`src/rtl/rtl_handshake_pkg.sv`:
```
// Shared types and helpers for the handshake transmitter.
//   W          : default operand width
//   req_t      : buffered operand pair {in1, in2}
//   reduce_out : result bit presented alongside each pair
package rtl_handshake_pkg;

    localparam int unsigned W = 4;

    typedef struct packed {
        logic [W-1:0] in1;
        logic [W-1:0] in2;
    } req_t;

    // True only when every bit of v is set (and at least one bit is set).
    function automatic logic reduce_out(input logic [W-1:0] v);
        return (|v) && (&v);
    endfunction

endpackage

```
`src/rtl/rtl_handshake_fifo.sv`:
```
// Synchronous FIFO for operand pairs.
//   clk, rst   : clock, synchronous active-high reset
//   push_i     : write wr_data_i (ignored while full)
//   pop_i      : advance the head (ignored while empty)
//   rd_data_o  : current head entry
//   count_o    : registered occupancy
//   empty_o    : occupancy is zero
//   full_o     : occupancy equals DEPTH
module rtl_handshake_fifo
    import rtl_handshake_pkg::*;
#(
    parameter int unsigned DEPTH = 4,
    parameter type         T     = req_t
) (
    input  logic                   clk,
    input  logic                   rst,
    input  logic                   push_i,
    input  T                       wr_data_i,
    input  logic                   pop_i,
    output T                       rd_data_o,
    output logic [$clog2(DEPTH):0] count_o,
    output logic                   empty_o,
    output logic                   full_o
);

    localparam int unsigned PTR_W = $clog2(DEPTH);
    localparam int unsigned CNT_W = PTR_W + 1;

    T                   mem_q [DEPTH];
    logic [PTR_W-1:0]   wr_ptr_q;
    logic [PTR_W-1:0]   rd_ptr_q;
    logic [CNT_W-1:0]   count_q;
    logic               push_ok;
    logic               pop_ok;

    assign empty_o   = (count_q == CNT_W'(0));
    assign full_o    = (count_q == CNT_W'(DEPTH));
    assign push_ok   = push_i && !full_o;
    assign pop_ok    = pop_i && !empty_o;
    assign rd_data_o = mem_q[rd_ptr_q];
    assign count_o   = count_q;

    // Pointers wrap naturally; occupancy tracked separately.
    always_ff @(posedge clk) begin
        if (rst) begin
            wr_ptr_q <= '0;
            rd_ptr_q <= '0;
            count_q  <= '0;
        end else begin
            if (push_ok) wr_ptr_q <= wr_ptr_q + PTR_W'(1);
            if (pop_ok)  rd_ptr_q <= rd_ptr_q + PTR_W'(1);
            case ({push_ok, pop_ok})
                2'b10:   count_q <= count_q + CNT_W'(1);
                2'b01:   count_q <= count_q - CNT_W'(1);
                default: count_q <= count_q;
            endcase
        end
    end

    // Storage needs no reset: entries are only visible behind valid pointers.
    always_ff @(posedge clk) begin
        if (push_ok) mem_q[wr_ptr_q] <= wr_data_i;
    end

endmodule

```
`src/rtl/rtl_handshake_tx.sv`:
```
// Ready/valid transmitter: buffers operand pairs and presents each with its
// reduction result from a single registered output slot.
//   CLK, RESET               : clock, synchronous active-high reset
//   req_valid/req_ready      : upstream operand-pair handshake
//   req_in1, req_in2         : incoming operands
//   handshake_valid/_ready   : downstream result handshake
//   in1, in2, out            : presented pair and its reduction result
//   count                    : FIFO occupancy (output slot excluded)
//   tx_count                 : completed downstream transfers, mod 2^16
module rtl_handshake_tx #(
    parameter int unsigned DEPTH = 4,
    parameter int unsigned W     = 4
) (
    input  logic                   CLK,
    input  logic                   RESET,
    input  logic                   req_valid,
    output logic                   req_ready,
    input  logic [W-1:0]           req_in1,
    input  logic [W-1:0]           req_in2,
    output logic                   handshake_valid,
    input  logic                   handshake_ready,
    output logic [W-1:0]           in1,
    output logic [W-1:0]           in2,
    output logic                   out,
    output logic [$clog2(DEPTH):0] count,
    output logic [15:0]            tx_count
);

    import rtl_handshake_pkg::*;

    typedef enum logic {
        S_EMPTY = 1'b0,
        S_FULL  = 1'b1
    } state_e;

    state_e        state_q;
    logic [W-1:0]  in1_q;
    logic [W-1:0]  in2_q;
    logic          out_q;
    logic [15:0]   tx_count_q;

    req_t          push_data;
    req_t          head;
    logic          fifo_empty;
    logic          fifo_full;
    logic          push;
    logic          pop;
    logic          xfer;

    // req_ready depends only on the registered occupancy.
    assign req_ready = !fifo_full;
    assign push      = req_valid && req_ready;
    assign push_data = '{in1: req_in1, in2: req_in2};
    assign xfer      = (state_q == S_FULL) && handshake_ready;
    // Refill the slot whenever it is empty or being drained this cycle.
    assign pop       = !fifo_empty && ((state_q == S_EMPTY) || handshake_ready);

    rtl_handshake_fifo #(
        .DEPTH (DEPTH),
        .T     (req_t)
    ) u_fifo (
        .clk       (CLK),
        .rst       (RESET),
        .push_i    (push),
        .wr_data_i (push_data),
        .pop_i     (pop),
        .rd_data_o (head),
        .count_o   (count),
        .empty_o   (fifo_empty),
        .full_o    (fifo_full)
    );

    // Output slot FSM; the result bit is computed once at load time.
    always_ff @(posedge CLK) begin
        if (RESET) begin
            state_q    <= S_EMPTY;
            in1_q      <= '0;
            in2_q      <= '0;
            out_q      <= 1'b0;
            tx_count_q <= '0;
        end else begin
            if (xfer) tx_count_q <= tx_count_q + 16'd1;
            if (pop) begin
                state_q <= S_FULL;
                in1_q   <= head.in1;
                in2_q   <= head.in2;
                out_q   <= reduce_out(head.in1);
            end else if (xfer) begin
                state_q <= S_EMPTY;
            end
        end
    end

    assign handshake_valid = (state_q == S_FULL);
    assign in1             = in1_q;
    assign in2             = in2_q;
    assign out             = out_q;
    assign tx_count        = tx_count_q;

endmodule

```
`config.mk`:
```
export PLATFORM = ihp-sg13g2
export DESIGN_NAME = rtl_handshake_tx
export DESIGN_NICKNAME = d
export VERILOG_FILES = /design/src/rtl/rtl_handshake_pkg.sv /design/src/rtl/rtl_handshake_fifo.sv /design/src/rtl/rtl_handshake_tx.sv
export SDC_FILE = /design/constraint.sdc
export NUM_CORES = 1
export LEC_CHECK = 0
export BUFFER_PORTS_ARGS = -buffer_cell sg13g2_buf_2
export CORE_ASPECT_RATIO = 0.9
export CORE_UTILIZATION = 50
export CTS_CLUSTER_SIZE = 7
export DETAILED_ROUTE_END_ITERATION = 10
export GPL_TIMING_DRIVEN = 0
export HOLD_SLACK_MARGIN = 0.02
export PLACE_DENSITY_LB_ADDON = 0.05
export SLEW_MARGIN = 20
export SYNTH_ARGS = -nofsm -noshare
export SYNTH_HDL_FRONTEND = slang
export SYNTH_SLANG_ARGS = --single-unit
```
`constraint.sdc`:
```
create_clock -name CLK -period 1.7 [get_ports CLK]
set_clock_uncertainty 0.2 [all_clocks]
set_input_delay 0 -clock CLK [delete_from_list [all_inputs] [get_ports CLK]]
set_output_delay 0 -clock CLK [all_outputs]
set_load 0.01 [all_outputs]
```
Word-level counts from Yosys, hierarchy flattened
Memory sizes are Yosys's and may differ from the RTL's. A register that Yosys moved wholly into a read port is not among the register bits.
Index checks and enable logic that the tools add are counted.
{"block": "op_classes", "n_mux": 7, "n_eq_ne": 3, "addsub": 5, "n_reduce_logical": 14, "bitwise": 1}
{"op": "adder 16 x 1 -> 16 bit, second input constant", "n": 1}
{"op": "logical AND 1 bit", "n": 6}
{"op": "one-hot mux 3 bit (2 select lines)", "n": 1}
{"op": "adder 2 x 1 -> 2 bit, second input constant", "n": 2}
{"op": "2-to-1 mux 1 bit", "n": 4}
{"op": "2-to-1 mux 2 bit", "n": 2}
{"op": "AND reduction 4 bit", "n": 1}
{"op": "nonzero test 2 bit", "n": 2}
{"op": "OR reduction 4 bit", "n": 1}
{"op": "adder 3 x 1 -> 3 bit, second input constant", "n": 1}
{"op": "== test 3 bit, second input constant", "n": 1}
{"op": "logical NOT 3 bit", "n": 1}
{"op": "subtractor 3 x 1 -> 3 bit, second input constant", "n": 1}
{"op": "== test 2 x 1 -> 1 bit, second input constant", "n": 1}
{"op": "== test 2 bit, second input constant", "n": 1}
{"op": "logical NOT 1 bit", "n": 2}
{"op": "logical OR 1 bit", "n": 1}
{"op": "NOT 1 bit", "n": 1}
{"block": "totals", "ram_bits": 32, "mem_count": 1, "out_inout_bits": 30, "elab_cells": 39, "register_bits": 33}
{"name": "u_fifo.mem_q", "depth": 4, "word_bits": 8, "rd": 1, "rd_ports_with_merged_regs": 1, "wr": 1, "line_no": "rtl_handshake_fifo.sv:29", "source": "T mem_q [DEPTH];"}

Longest topological paths before layout
Gate-level depths: netlist (run 1).
{"block": "depth", "word_depth": 6, "ltp_mapped": 6}

Modules after synthesis
Synthesis (run 1) repeated with hierarchy kept, for this count alone.
{"block": "hier_totals", "hier_cells": 262, "hier_area_um2": 5728.1}
{"module": "rtl_handshake_fifo", "instances": 1, "cells_per_inst": 132, "area_per_inst_um2": 3423.8, "seq_area_each_um2": 2008.5}
{"module": "rtl_handshake_tx", "instances": 1, "cells_per_inst": 130, "area_per_inst_um2": 2304.3, "seq_area_each_um2": 1273.7}

Worst setup path before layout (run 1)
Ideal clock, no wire load.
{"block": "synth_timing", "path_type": "reg2reg", "start": "reg state_q (netlist: handshake_valid)", "end": "reg tx_count_q[12] (netlist: tx_count[12])", "path_buffers": 0, "arrival_ps": 1063, "required_ps": 1378, "slack_ps": 315, "stages_incl_launch_ff": 6, "cell_sequence": "dfrbpq_1 -> nand4_1 -> nor3_2 -> nand4_1 -> xor2_1 -> nor2_1"}
{"block": "synth_between", "elab_chain_len": 1}
{"item": "from (decl)", "line_no": "rtl_handshake_tx.sv:36", "source": "state_e state_q;"}
{"item": "from (signal assigned)", "line_no": "rtl_handshake_tx.sv:76", "source": "state_q <= S_EMPTY;"}
{"item": "from (signal assigned)", "line_no": "rtl_handshake_tx.sv:84", "source": "state_q <= S_FULL;"}
{"item": "from (signal assigned)", "line_no": "rtl_handshake_tx.sv:89", "source": "state_q <= S_EMPTY;"}
{"item": "logical AND 1 bit", "line_no": "rtl_handshake_tx.sv:54", "source": "assign xfer = (state_q == S_FULL) && handshake_ready;"}
{"item": "to (signal assigned)", "line_no": "rtl_handshake_tx.sv:82", "source": "if (xfer) tx_count_q <= tx_count_q + 16'd1;"}
{"item": "to (decl)", "line_no": "rtl_handshake_tx.sv:40", "source": "logic [15:0] tx_count_q;"}
Every way passes these cells.
A chain may end at the register's enable or synchronous reset.

Final worst setup path (run 1)
Ends and elaborated chain as after synthesis.

==> results.sh, run 1 <==
export IMPL_status="complete, but fails checks"
export IMPL_violations="fanout limit"
export IMPL_detailedPlacementHpwl_mm=6.00
export IMPL_worstPathRequired_ns=1.70
export IMPL_post_drt_wl_per_cell_um=20.4
export IMPL_max_freq_ghz=0.642
export IMPL_die_h_um=134
export IMPL_reg2reg_depth=6
export IMPL_worstSetupPathType="reg2reg"
export IMPL_grt_max_degree=17
export IMPL_clk_latency_ns=0.32
export IMPL_drt_initial_drc_count=82
export IMPL_nets=396
export IMPL_row_count=25
export IMPL_maxCapViolations=0
export IMPL_hold_viol_final=0
export IMPL_clk_path_buf_depth=2
export IMPL_drc=0
export IMPL_setup_viol=0
export IMPL_worstHoldPathCells=3
export IMPL_worst_slew_margin_rel_pct=87.1
export IMPL_synth_most_common_cell="dfrbpq_1"
export IMPL_critPathLaunchType="flip-flop"
export IMPL_taps=0
export IMPL_synth_area_leaders="dfrbpq_1 61%, mux2_1 11%, mux4_1 5.6%"
export IMPL_path_clk_slew_ns=0.03
export IMPL_synth_area_per_cell_um2=22.4
export IMPL_overflow=0
export IMPL_netlist_area_leader_share_pct=60.7
export IMPL_critPathArrivalTime_ns=1.56
export IMPL_fin_area_um2=6940
export IMPL_ys_ff_latch=67
export IMPL_min_path_type="in2reg"
export IMPL_multi_input_area_um2=2010
export IMPL_setup_ws_ns=0.142
export IMPL_cts_sinks=67
export IMPL_start_util_pct=52.5
export IMPL_p_leak_nw=248
export IMPL_drv_fanout=1
export IMPL_dr_pass1_iters=4
export IMPL_cts_buffers=17
export IMPL_yosys_area_top_type="dfrbpq_1"
export IMPL_layout_area_seq_um2=3280
export IMPL_crit_fanout=8
export IMPL_seq_area_frac_synth_pct=60.7
export IMPL_grt_antenna_before_repair=0
export IMPL_num_fill_cells=512
export IMPL_ys_dominant_reg_cell="dfrbpq_1"
export IMPL_gp_congestion=0.478
export IMPL_end_kind="flip-flop"
export IMPL_vias=1972
export IMPL_wl_mm=8.04
export IMPL_final_antenna_net_count=0
export IMPL_tightestPinTransition_ns=0.323
export IMPL_area_growth_pct=28.5
export IMPL_htreeDepth=4
export IMPL_die_area_um2=19300
export IMPL_powerDensity_nw_per_um2=657
export IMPL_finalSetupTns_ns=0
export IMPL_via_per_inst=4.99
export IMPL_boundaryPins=42
export IMPL_pre_cts_slack_ns=0.0549
export IMPL_post_dp_cell_area_um2=6300
export IMPL_ir_drop_mv=5.62
export IMPL_period_needed_ns=1.56
export IMPL_finalCritPeriodShare_pct=91.6
export IMPL_cts_tree="done"
export IMPL_dieWidth_um=145
export IMPL_rsz0062_at_grt="no"
export IMPL_synthTopCellsByCount="67 x dfrbpq_1, 33 x mux2_1, 27 x nor2_1"
export IMPL_netlist_area_um2=5400
export IMPL_n_antenna_cell=0
export IMPL_cts_root_buf="buf_4"
export IMPL_synth_cells=241
export IMPL_grt_pass1_wl_mm=13.0
export IMPL_track_usage_pct=6.10
export IMPL_design_core_area_um2=10300
export IMPL_first_global_vias=2109
export IMPL_synth_warnings=1
export IMPL_synthDistinctLibCells=26
export IMPL_drive_above_1_share_pct=15.4
export IMPL_io_buffers=40
export IMPL_maxSlewViolCount=0
[registers in the layout, indices dropped and copies added, names as in the netlist, named ones only]
signal / flops
in1: 4
handshake_valid: 1
tx_count: 16
u_fifo.wr_ptr_q: 2
u_fifo.count_o: 3
in2: 4
u_fifo.rd_ptr_q: 2
u_fifo.mem_q: 32
out: 1
[worst paths after layout]
path              startpoint            endpoint  slack [ns]
max reg2reg  handshake_valid        tx_count[12]        0.14
min               req_in2[2]  u_fifo.mem_q[0][2]        0.05
min reg2reg           in2[1]              in2[1]        0.10
max          handshake_valid        tx_count[12]        0.14
[cell families after synthesis]
logic type	Yosys count	share of synthesized area, %
mux	41	16.7
other cells	1	0.134
xor+xnor	20	5.37
flops	67	60.7
simple gates	79	12.1
compound gates	17	2.92
buf+inv	16	1.98
[layout by cell type (no fill, tap or decap), types with 12 or more instances in the layout]
cell      Yosys  final
nor2_1       27     27
xor2_1       12     12
inv_1         6     19
a21oi_1      14     13
dfrbpq_1     67     67
buf_8         0     16
buf_1         9     16
buf_2         1     41
nand2_1      26     26
mux2_1       33     33
tiehi         1     67
[per-layer routing]
layer / global-route usage (%) / share of wire (%) / wire (µm) / vias to the layer above
Metal5: 0 / 0 / 0 / -
Metal2: 15.5 / 55 / 4430 / 840
Metal4: 0 / 0.82 / 66 / 0
Metal1: - / - / - / 1120
Metal3: 9.69 / 44 / 3550 / 12
[power breakdown]
group	internal, mW	switching [mW]
logic	0.412	0.311
registers	2.55	0.116
clock network	0.730	0.443
[worst max-delay path: stages, from the launching register on]
cell and delay (ns):
dfrbpq_1 0.21, nand4_1 0.31, nor3_2 0.17, buf_1 0.19, nand4_1 0.17, xor2_1 0.13
nor2_1 0.06
[area by class of cell]
cell class	instances	area share, %
flip-flops and latches	67	47.3
repair buffers	58	8.54
clock buffers	17	5.64
tie cells	67	7.00
clock inverters	13	1.02
plain buffers	10	1.07
multi-input cells	157	29.0
inverters	6	0.470
[per-stage QoR]
step | utilization, % | power (mW) | hold slack (ns) | std cells
detailed placement | 61.1 | 3.41 | 0.0170 | 354
global route | 67.4 | 4.77 | 0.0275 | 395
finish | 67.4 | 4.56 | 0.0508 | 395
floorplan | - | 3.19 | -0.0708 | 307
CTS | 67.4 | 4.61 | 0.0357 | 395
global placement | 60.7 | 3.38 | 0.0162 | 347
[repair_timing]
| action | in CTS | in global routing |
|---|---|---|
| setup endpoints to repair | 0 | 10 |
| gates resized for setup | 0 | 1 |
| setup buffers | 0 | 0 |
| endpoints found under the hold margin | 60 | 0 |
| hold buffers | 11 | 0 |
No activity file was read; power rests on OpenSTA's default activity.
==> run 2: changes to the inputs <==
--- a/config.mk
+++ b/config.mk
@@ -6,7 +6,7 @@
 export NUM_CORES = 1
 export LEC_CHECK = 0
 export BUFFER_PORTS_ARGS = -buffer_cell sg13g2_buf_2
-export CORE_ASPECT_RATIO = 0.9
+export CORE_ASPECT_RATIO = 0.6
 export CORE_UTILIZATION = 50
 export CTS_CLUSTER_SIZE = 7
 export DETAILED_ROUTE_END_ITERATION = 10
==> results.sh, run 2 (synthesis results as in run 1) <==
export IMPL_drc=0
export IMPL_detailedPlacementHpwl_mm=6.24
export IMPL_ir_drop_mv=11.7
export IMPL_first_global_vias=2242
export IMPL_p_total_mw=4.60
export IMPL_maxSlewViolCount=0
export IMPL_violations="fanout limit"
export IMPL_hold_viol_final=0
export IMPL_post_drt_wl_per_cell_um=21.8
export IMPL_fin_area_um2=6970
export IMPL_top_register="u_fifo.mem_q"
export IMPL_grt_max_degree=17
export IMPL_holdCritStartpoint="RESET"
export IMPL_worst_slew_margin_rel_pct=87.6
export IMPL_r2r_start="u_fifo.count_o[0]"
export IMPL_cts_sinks=67
export IMPL_rsz0062_at_grt="no"
export IMPL_die_area_um2=19500
export IMPL_r2r_end="u_fifo.mem_q[1][2]"
export IMPL_route_metal4_wl_um=64
export IMPL_cts_tree="done"
export IMPL_worstHoldPathCells=3
export IMPL_grt_antenna_before_repair=0
export IMPL_dr_wl_metal3_mm=4.33
export IMPL_maxCapViolations=0
export IMPL_area_growth_pct=29.0
export IMPL_worstSetupPathType="reg2reg"
export IMPL_largest_register_ffs=32
export IMPL_design_core_area_um2=10100
export IMPL_powerDensity_nw_per_um2=659
export IMPL_cts_root_buf="buf_4"
export IMPL_dieWidth_um=169
export IMPL_final_antenna_net_count=0
export IMPL_worstPathRequired_ns=1.71
export IMPL_taps=0
export IMPL_reg2reg_depth=7
export IMPL_tightestPinTransition_ns=0.310
export IMPL_io_buffers=40
export IMPL_r2r_slack_ns=0.13
export IMPL_drv_fanout=1
export IMPL_final_cell_mix="67 x dfrbpq_1, 67 x tiehi, 41 x buf_2"
export IMPL_row_count=20
export IMPL_path_clk_slew_ns=0.03
export IMPL_gp_congestion=0.469
export IMPL_die_h_um=116
export IMPL_htreeDepth=4
export IMPL_boundaryPins=42
export IMPL_via_per_inst=5.15
export IMPL_n_antenna_cell=0
export IMPL_finalCritPeriodShare_pct=92.3
export IMPL_wl_mm=8.67
export IMPL_drive_above_1_share_pct=15.6
export IMPL_status="complete, but fails checks"
export IMPL_period_needed_ns=1.57
export IMPL_setup_viol=0
export IMPL_p_leak_nw=241
export IMPL_vias=2050
export IMPL_critPathLaunchType="flip-flop"
export IMPL_min_to="in2[3]"
export IMPL_track_usage_pct=6.46
export IMPL_drt_initial_drc_count=69
export IMPL_wirelength_metal2_mm=4.28
export IMPL_nets=399
export IMPL_dr_pass1_iters=4
export IMPL_post_dp_cell_area_um2=6300
export IMPL_min_path_type="in2reg"
export IMPL_grt_pass1_wl_mm=13.8
export IMPL_clk_path_buf_depth=2
export IMPL_end_kind="flip-flop"
export IMPL_finalSetupTns_ns=0
export IMPL_overflow=0
export IMPL_critPathArrivalTime_ns=1.58
export IMPL_num_fill_cells=456
export IMPL_cts_buffers=17
export IMPL_max_freq_ghz=0.637
export IMPL_start_util_pct=53.4
export IMPL_setup_ws_ns=0.131
export IMPL_clk_latency_ns=0.33
export IMPL_crit_fanout=8
export IMPL_pre_cts_slack_ns=0.0534
## run 2: changes by cell type in the layout (fill, tap and decap cells not counted), sizes merged
| cell | before | now |
|---|---|---|
| buf | 74 | 77 |
## run 2: cell type report
cell class                      instances  area (µm²)  share of cell area (%)
Tie cell                               67         486                    6.97
Buffer                                 10        74.4                    1.07
Sequential cell                        67        3280                    47.1
Clock buffer                           17         392                    5.62
Timing Repair Buffer                   61         622                    8.93
Clock inverter                         13        70.8                    1.01
Inverter                                6        32.7                   0.468
Multi-Input combinational cell        157        2010                    28.9
## run 2: routing by layer
metal	share of wire [%]	up-vias	global-route usage, %
Metal5	0	-	0
Metal4	0.74	0	0
Metal3	50	15	11.8
Metal2	49	909	14.2
Metal1	-	1126	-
## run 2: repair_timing
item,CTS,global route
setup buffers,0,3
hold endpoints to repair,67,0
hold buffers,11,0
endpoints found under the setup margin,4,2
pin swaps,0,1
resized for setup,1,0
## run 2: where the power goes
part           internal [mW]  switching, mW
registers               2.55          0.112
logic                  0.413          0.332
clock network          0.732          0.458
## run 2: how the worst max path moves through the flow
| stage | slack, ns | startpoint | depth (start not counted) | end |
|---|---|---|---|---|
| 2_1_floorplan | 0.32 | handshake_valid | 5 | tx_count[12] |
| 4_1_cts | 0.09 | handshake_valid | 6 | tx_count[12] |
| 6_report | 0.13 | u_fifo.count_o[0] | 7 | u_fifo.mem_q[1][2] |
| 3_3_place_gp | 0.08 | handshake_valid | 5 | tx_count[15] |
| 3_5_place_dp | 0.05 | u_fifo.count_o[0] | 7 | u_fifo.mem_q[1][2] |
| 5_1_grt | 0.01 | u_fifo.count_o[0] | 7 | u_fifo.mem_q[1][4] |
## run 2: per-stage QoR
step           utilization, %  instances  hold WS, ns
2_1_floorplan               -        307      -0.0708
3_3_place_gp             61.7        347       0.0197
3_5_place_dp             62.2        354       0.0201
4_1_cts                  68.6        395       0.0330
5_1_grt                  68.9        398       0.0207
6_report                 68.9        398       0.0422
## run 2: worst max-delay path: stages (launching register included)
cell      delay, ns
dfrbpq_1       0.25
nor2_1         0.14
a21oi_2        0.16
nand2_1        0.09
or2_1          0.08
buf_1          0.08
buf_1          0.23
mux2_1         0.22
==> run 3: changes to the inputs <==
--- a/config.mk
+++ b/config.mk
@@ -8,6 +8,7 @@
 export BUFFER_PORTS_ARGS = -buffer_cell sg13g2_buf_2
 export CORE_ASPECT_RATIO = 0.6
 export CORE_UTILIZATION = 50
+export CTS_BUF_LIST = sg13g2_buf_8
 export CTS_CLUSTER_SIZE = 7
 export DETAILED_ROUTE_END_ITERATION = 10
 export GPL_TIMING_DRIVEN = 0
==> results.sh, run 3 (synthesis results as in run 1) <==
export IMPL_end_kind="flip-flop"
export IMPL_critPathArrivalTime_ns=1.44
export IMPL_largest_register_ffs=32
export IMPL_cp_startpoint="u_fifo.count_o[0]"
export IMPL_drt_initial_drc_count=62
export IMPL_wl_mm=8.65
export IMPL_nets=400
export IMPL_finalCritPeriodShare_pct=90.2
export IMPL_taps=0
export IMPL_path_clk_slew_ns=0.03
export IMPL_critPathSlowestCell="dfrbpq_1"
export IMPL_io_buffers=40
export IMPL_setup_viol=0
export IMPL_status="complete, but fails checks"
export IMPL_dp_cells=354
export IMPL_p_leak_nw=240
export IMPL_finalSetupTns_ns=0
export IMPL_p_total_mw=4.62
export IMPL_clk_path_buf_depth=2
export IMPL_clk_latency_ns=0.23
export IMPL_worst_slew_margin_rel_pct=87.6
export IMPL_area_growth_pct=29.5
export IMPL_grt_antenna_before_repair=0
export IMPL_detailedPlacementHpwl_mm=6.24
export IMPL_top_register="u_fifo.mem_q"
export IMPL_r2r_end="u_fifo.mem_q[1][2]"
export IMPL_drive_above_1_share_pct=15.5
export IMPL_max_freq_ghz=0.652
export IMPL_rsz0062_at_grt="no"
export IMPL_drv_fanout=1
export IMPL_worstPathRequired_ns=1.61
export IMPL_cts_buffers=17
export IMPL_min_path_type="reg2reg"
export IMPL_grt_max_degree=17
export IMPL_n_antenna_cell=0
export IMPL_final_cell_mix="67 x dfrbpq_1, 67 x tiehi, 41 x buf_2"
export IMPL_design_core_area_um2=10100
export IMPL_ir_drop_mv=11.7
export IMPL_gp_congestion=0.469
export IMPL_cts_sinks=67
export IMPL_r2r_start="u_fifo.count_o[0]"
export IMPL_r2r_slack_ns=0.17
export IMPL_cpPeakStageDelay_ns=0.24
export IMPL_period_needed_ns=1.53
export IMPL_tightestPinTransition_ns=0.312
export IMPL_violations="fanout limit"
export IMPL_vias=2049
export IMPL_post_drt_wl_per_cell_um=21.7
export IMPL_cts_tree="done"
export IMPL_die_area_um2=19500
export IMPL_first_global_vias=2254
export IMPL_reg2reg_depth=7
export IMPL_dr_pass1_iters=4
export IMPL_powerDensity_nw_per_um2=660
export IMPL_cp_common_cell="buf_1"
export IMPL_die_h_um=116
export IMPL_dieWidth_um=169
export IMPL_maxSlewViolCount=0
export IMPL_overflow=0
export IMPL_final_antenna_net_count=0
export IMPL_final_cells=399
export IMPL_htreeDepth=4
export IMPL_start_util_pct=53.4
export IMPL_grt_pass1_wl_mm=13.8
export IMPL_cts_root_buf="buf_8"
export IMPL_row_count=20
export IMPL_drc=0
export IMPL_crit_fanout=8
export IMPL_maxCapViolations=0
export IMPL_critPathLaunchType="flip-flop"
export IMPL_via_per_inst=5.14
export IMPL_boundaryPins=42
export IMPL_crit_chain="nor2_1 > a21oi_2 > nand2_1 > or2_1 > buf_1 > buf_1 > mux2_1"
export IMPL_crit_path_end="u_fifo.mem_q[1][2]"
export IMPL_hold_viol_final=0
export IMPL_track_usage_pct=6.45
export IMPL_worstSetupPathType="reg2reg"
export IMPL_num_fill_cells=455
-- run 3: cell types whose count changed in the layout (fill, tap and decap cells not counted) --
cell           previous run  this run
buf_4                     2         1
buf_8                    16        17
dlygate4sd3_1            11        12
-- run 3: worst min path at each step --
stage	start	endpoint	slack, ns	depth (start not counted)
2_1_floorplan	req_in2[0]	u_fifo.mem_q[0][0]	-0.07	1
3_3_place_gp	req_in2[2]	u_fifo.mem_q[1][2]	0.02	2
3_5_place_dp	req_in2[0]	u_fifo.mem_q[1][0]	0.02	2
4_1_cts	in1[3]	in1[3]	0.10	2
5_1_grt	in1[3]	in1[3]	0.12	2
6_report	in2[1]	in2[1]	0.1	2
-- run 3: what timing repair did --
item | in CTS | in global routing
gates resized for setup | 0 | 1
endpoints found under the setup margin | 0 | 12
hold endpoints to repair | 49 | 0
hold buffers | 12 | 0
setup buffers | 0 | 3
-- run 3: layer usage --
metal | global-route usage (%) | share of wire [%] | wire length [µm] | vias to the layer above
Metal4 | 0 | 0.76 | 66 | 0
Metal1 | - | - | - | 1127
Metal2 | 14.1 | 49 | 4240 | 905
Metal3 | 11.8 | 50 | 4350 | 17
Metal5 | 0 | 0 | 0 | -
-- run 3: metrics by stage --
| stage | cell area [µm²] | setup slack [ns] | util [%] | hold WS [ns] |
|---|---|---|---|---|
| after floorplan | 5880 | 0.315 | - | -0.0708 |
| after global placement | 6250 | 0.0816 | 61.7 | 0.0197 |
| after detailed placement | 6300 | 0.0534 | 62.2 | 0.0201 |
| after CTS | 6960 | 0.0398 | 68.8 | 0.101 |
| after global routing | 7000 | 0.0533 | 69.1 | 0.123 |
| final | 7000 | 0.167 | 69.1 | 0.0978 |
-- run 3: cell type report --
type,count,area (µm²),area share [%]
multi-input combinational,157,2010,28.8
buffer,10,74.4,1.06
timing repair buffer,62,639,9.13
clock inverter,13,70.8,1.01
sequential,67,3280,46.9
inverter,6,32.7,0.467
tie,67,486,6.95
clock buffer,17,401,5.73
-- run 3: worst max-delay path: cells and delay by family (launching register included) --
family | cells | cell delay (ns)
AND/OR/NAND/NOR | 3 | 0.30
buffers and inverters | 2 | 0.30
flip-flops | 1 | 0.24
multiplexers | 1 | 0.22
AO/OA/AOI/OAI | 1 | 0.15
-- run 3: where the power goes --
| part | switching [mW] | internal (mW) |
|---|---|---|
| logic | 0.332 | 0.414 |
| registers | 0.112 | 2.55 |
| clock network | 0.456 | 0.749 |
| total | 0.899 | 3.72 |
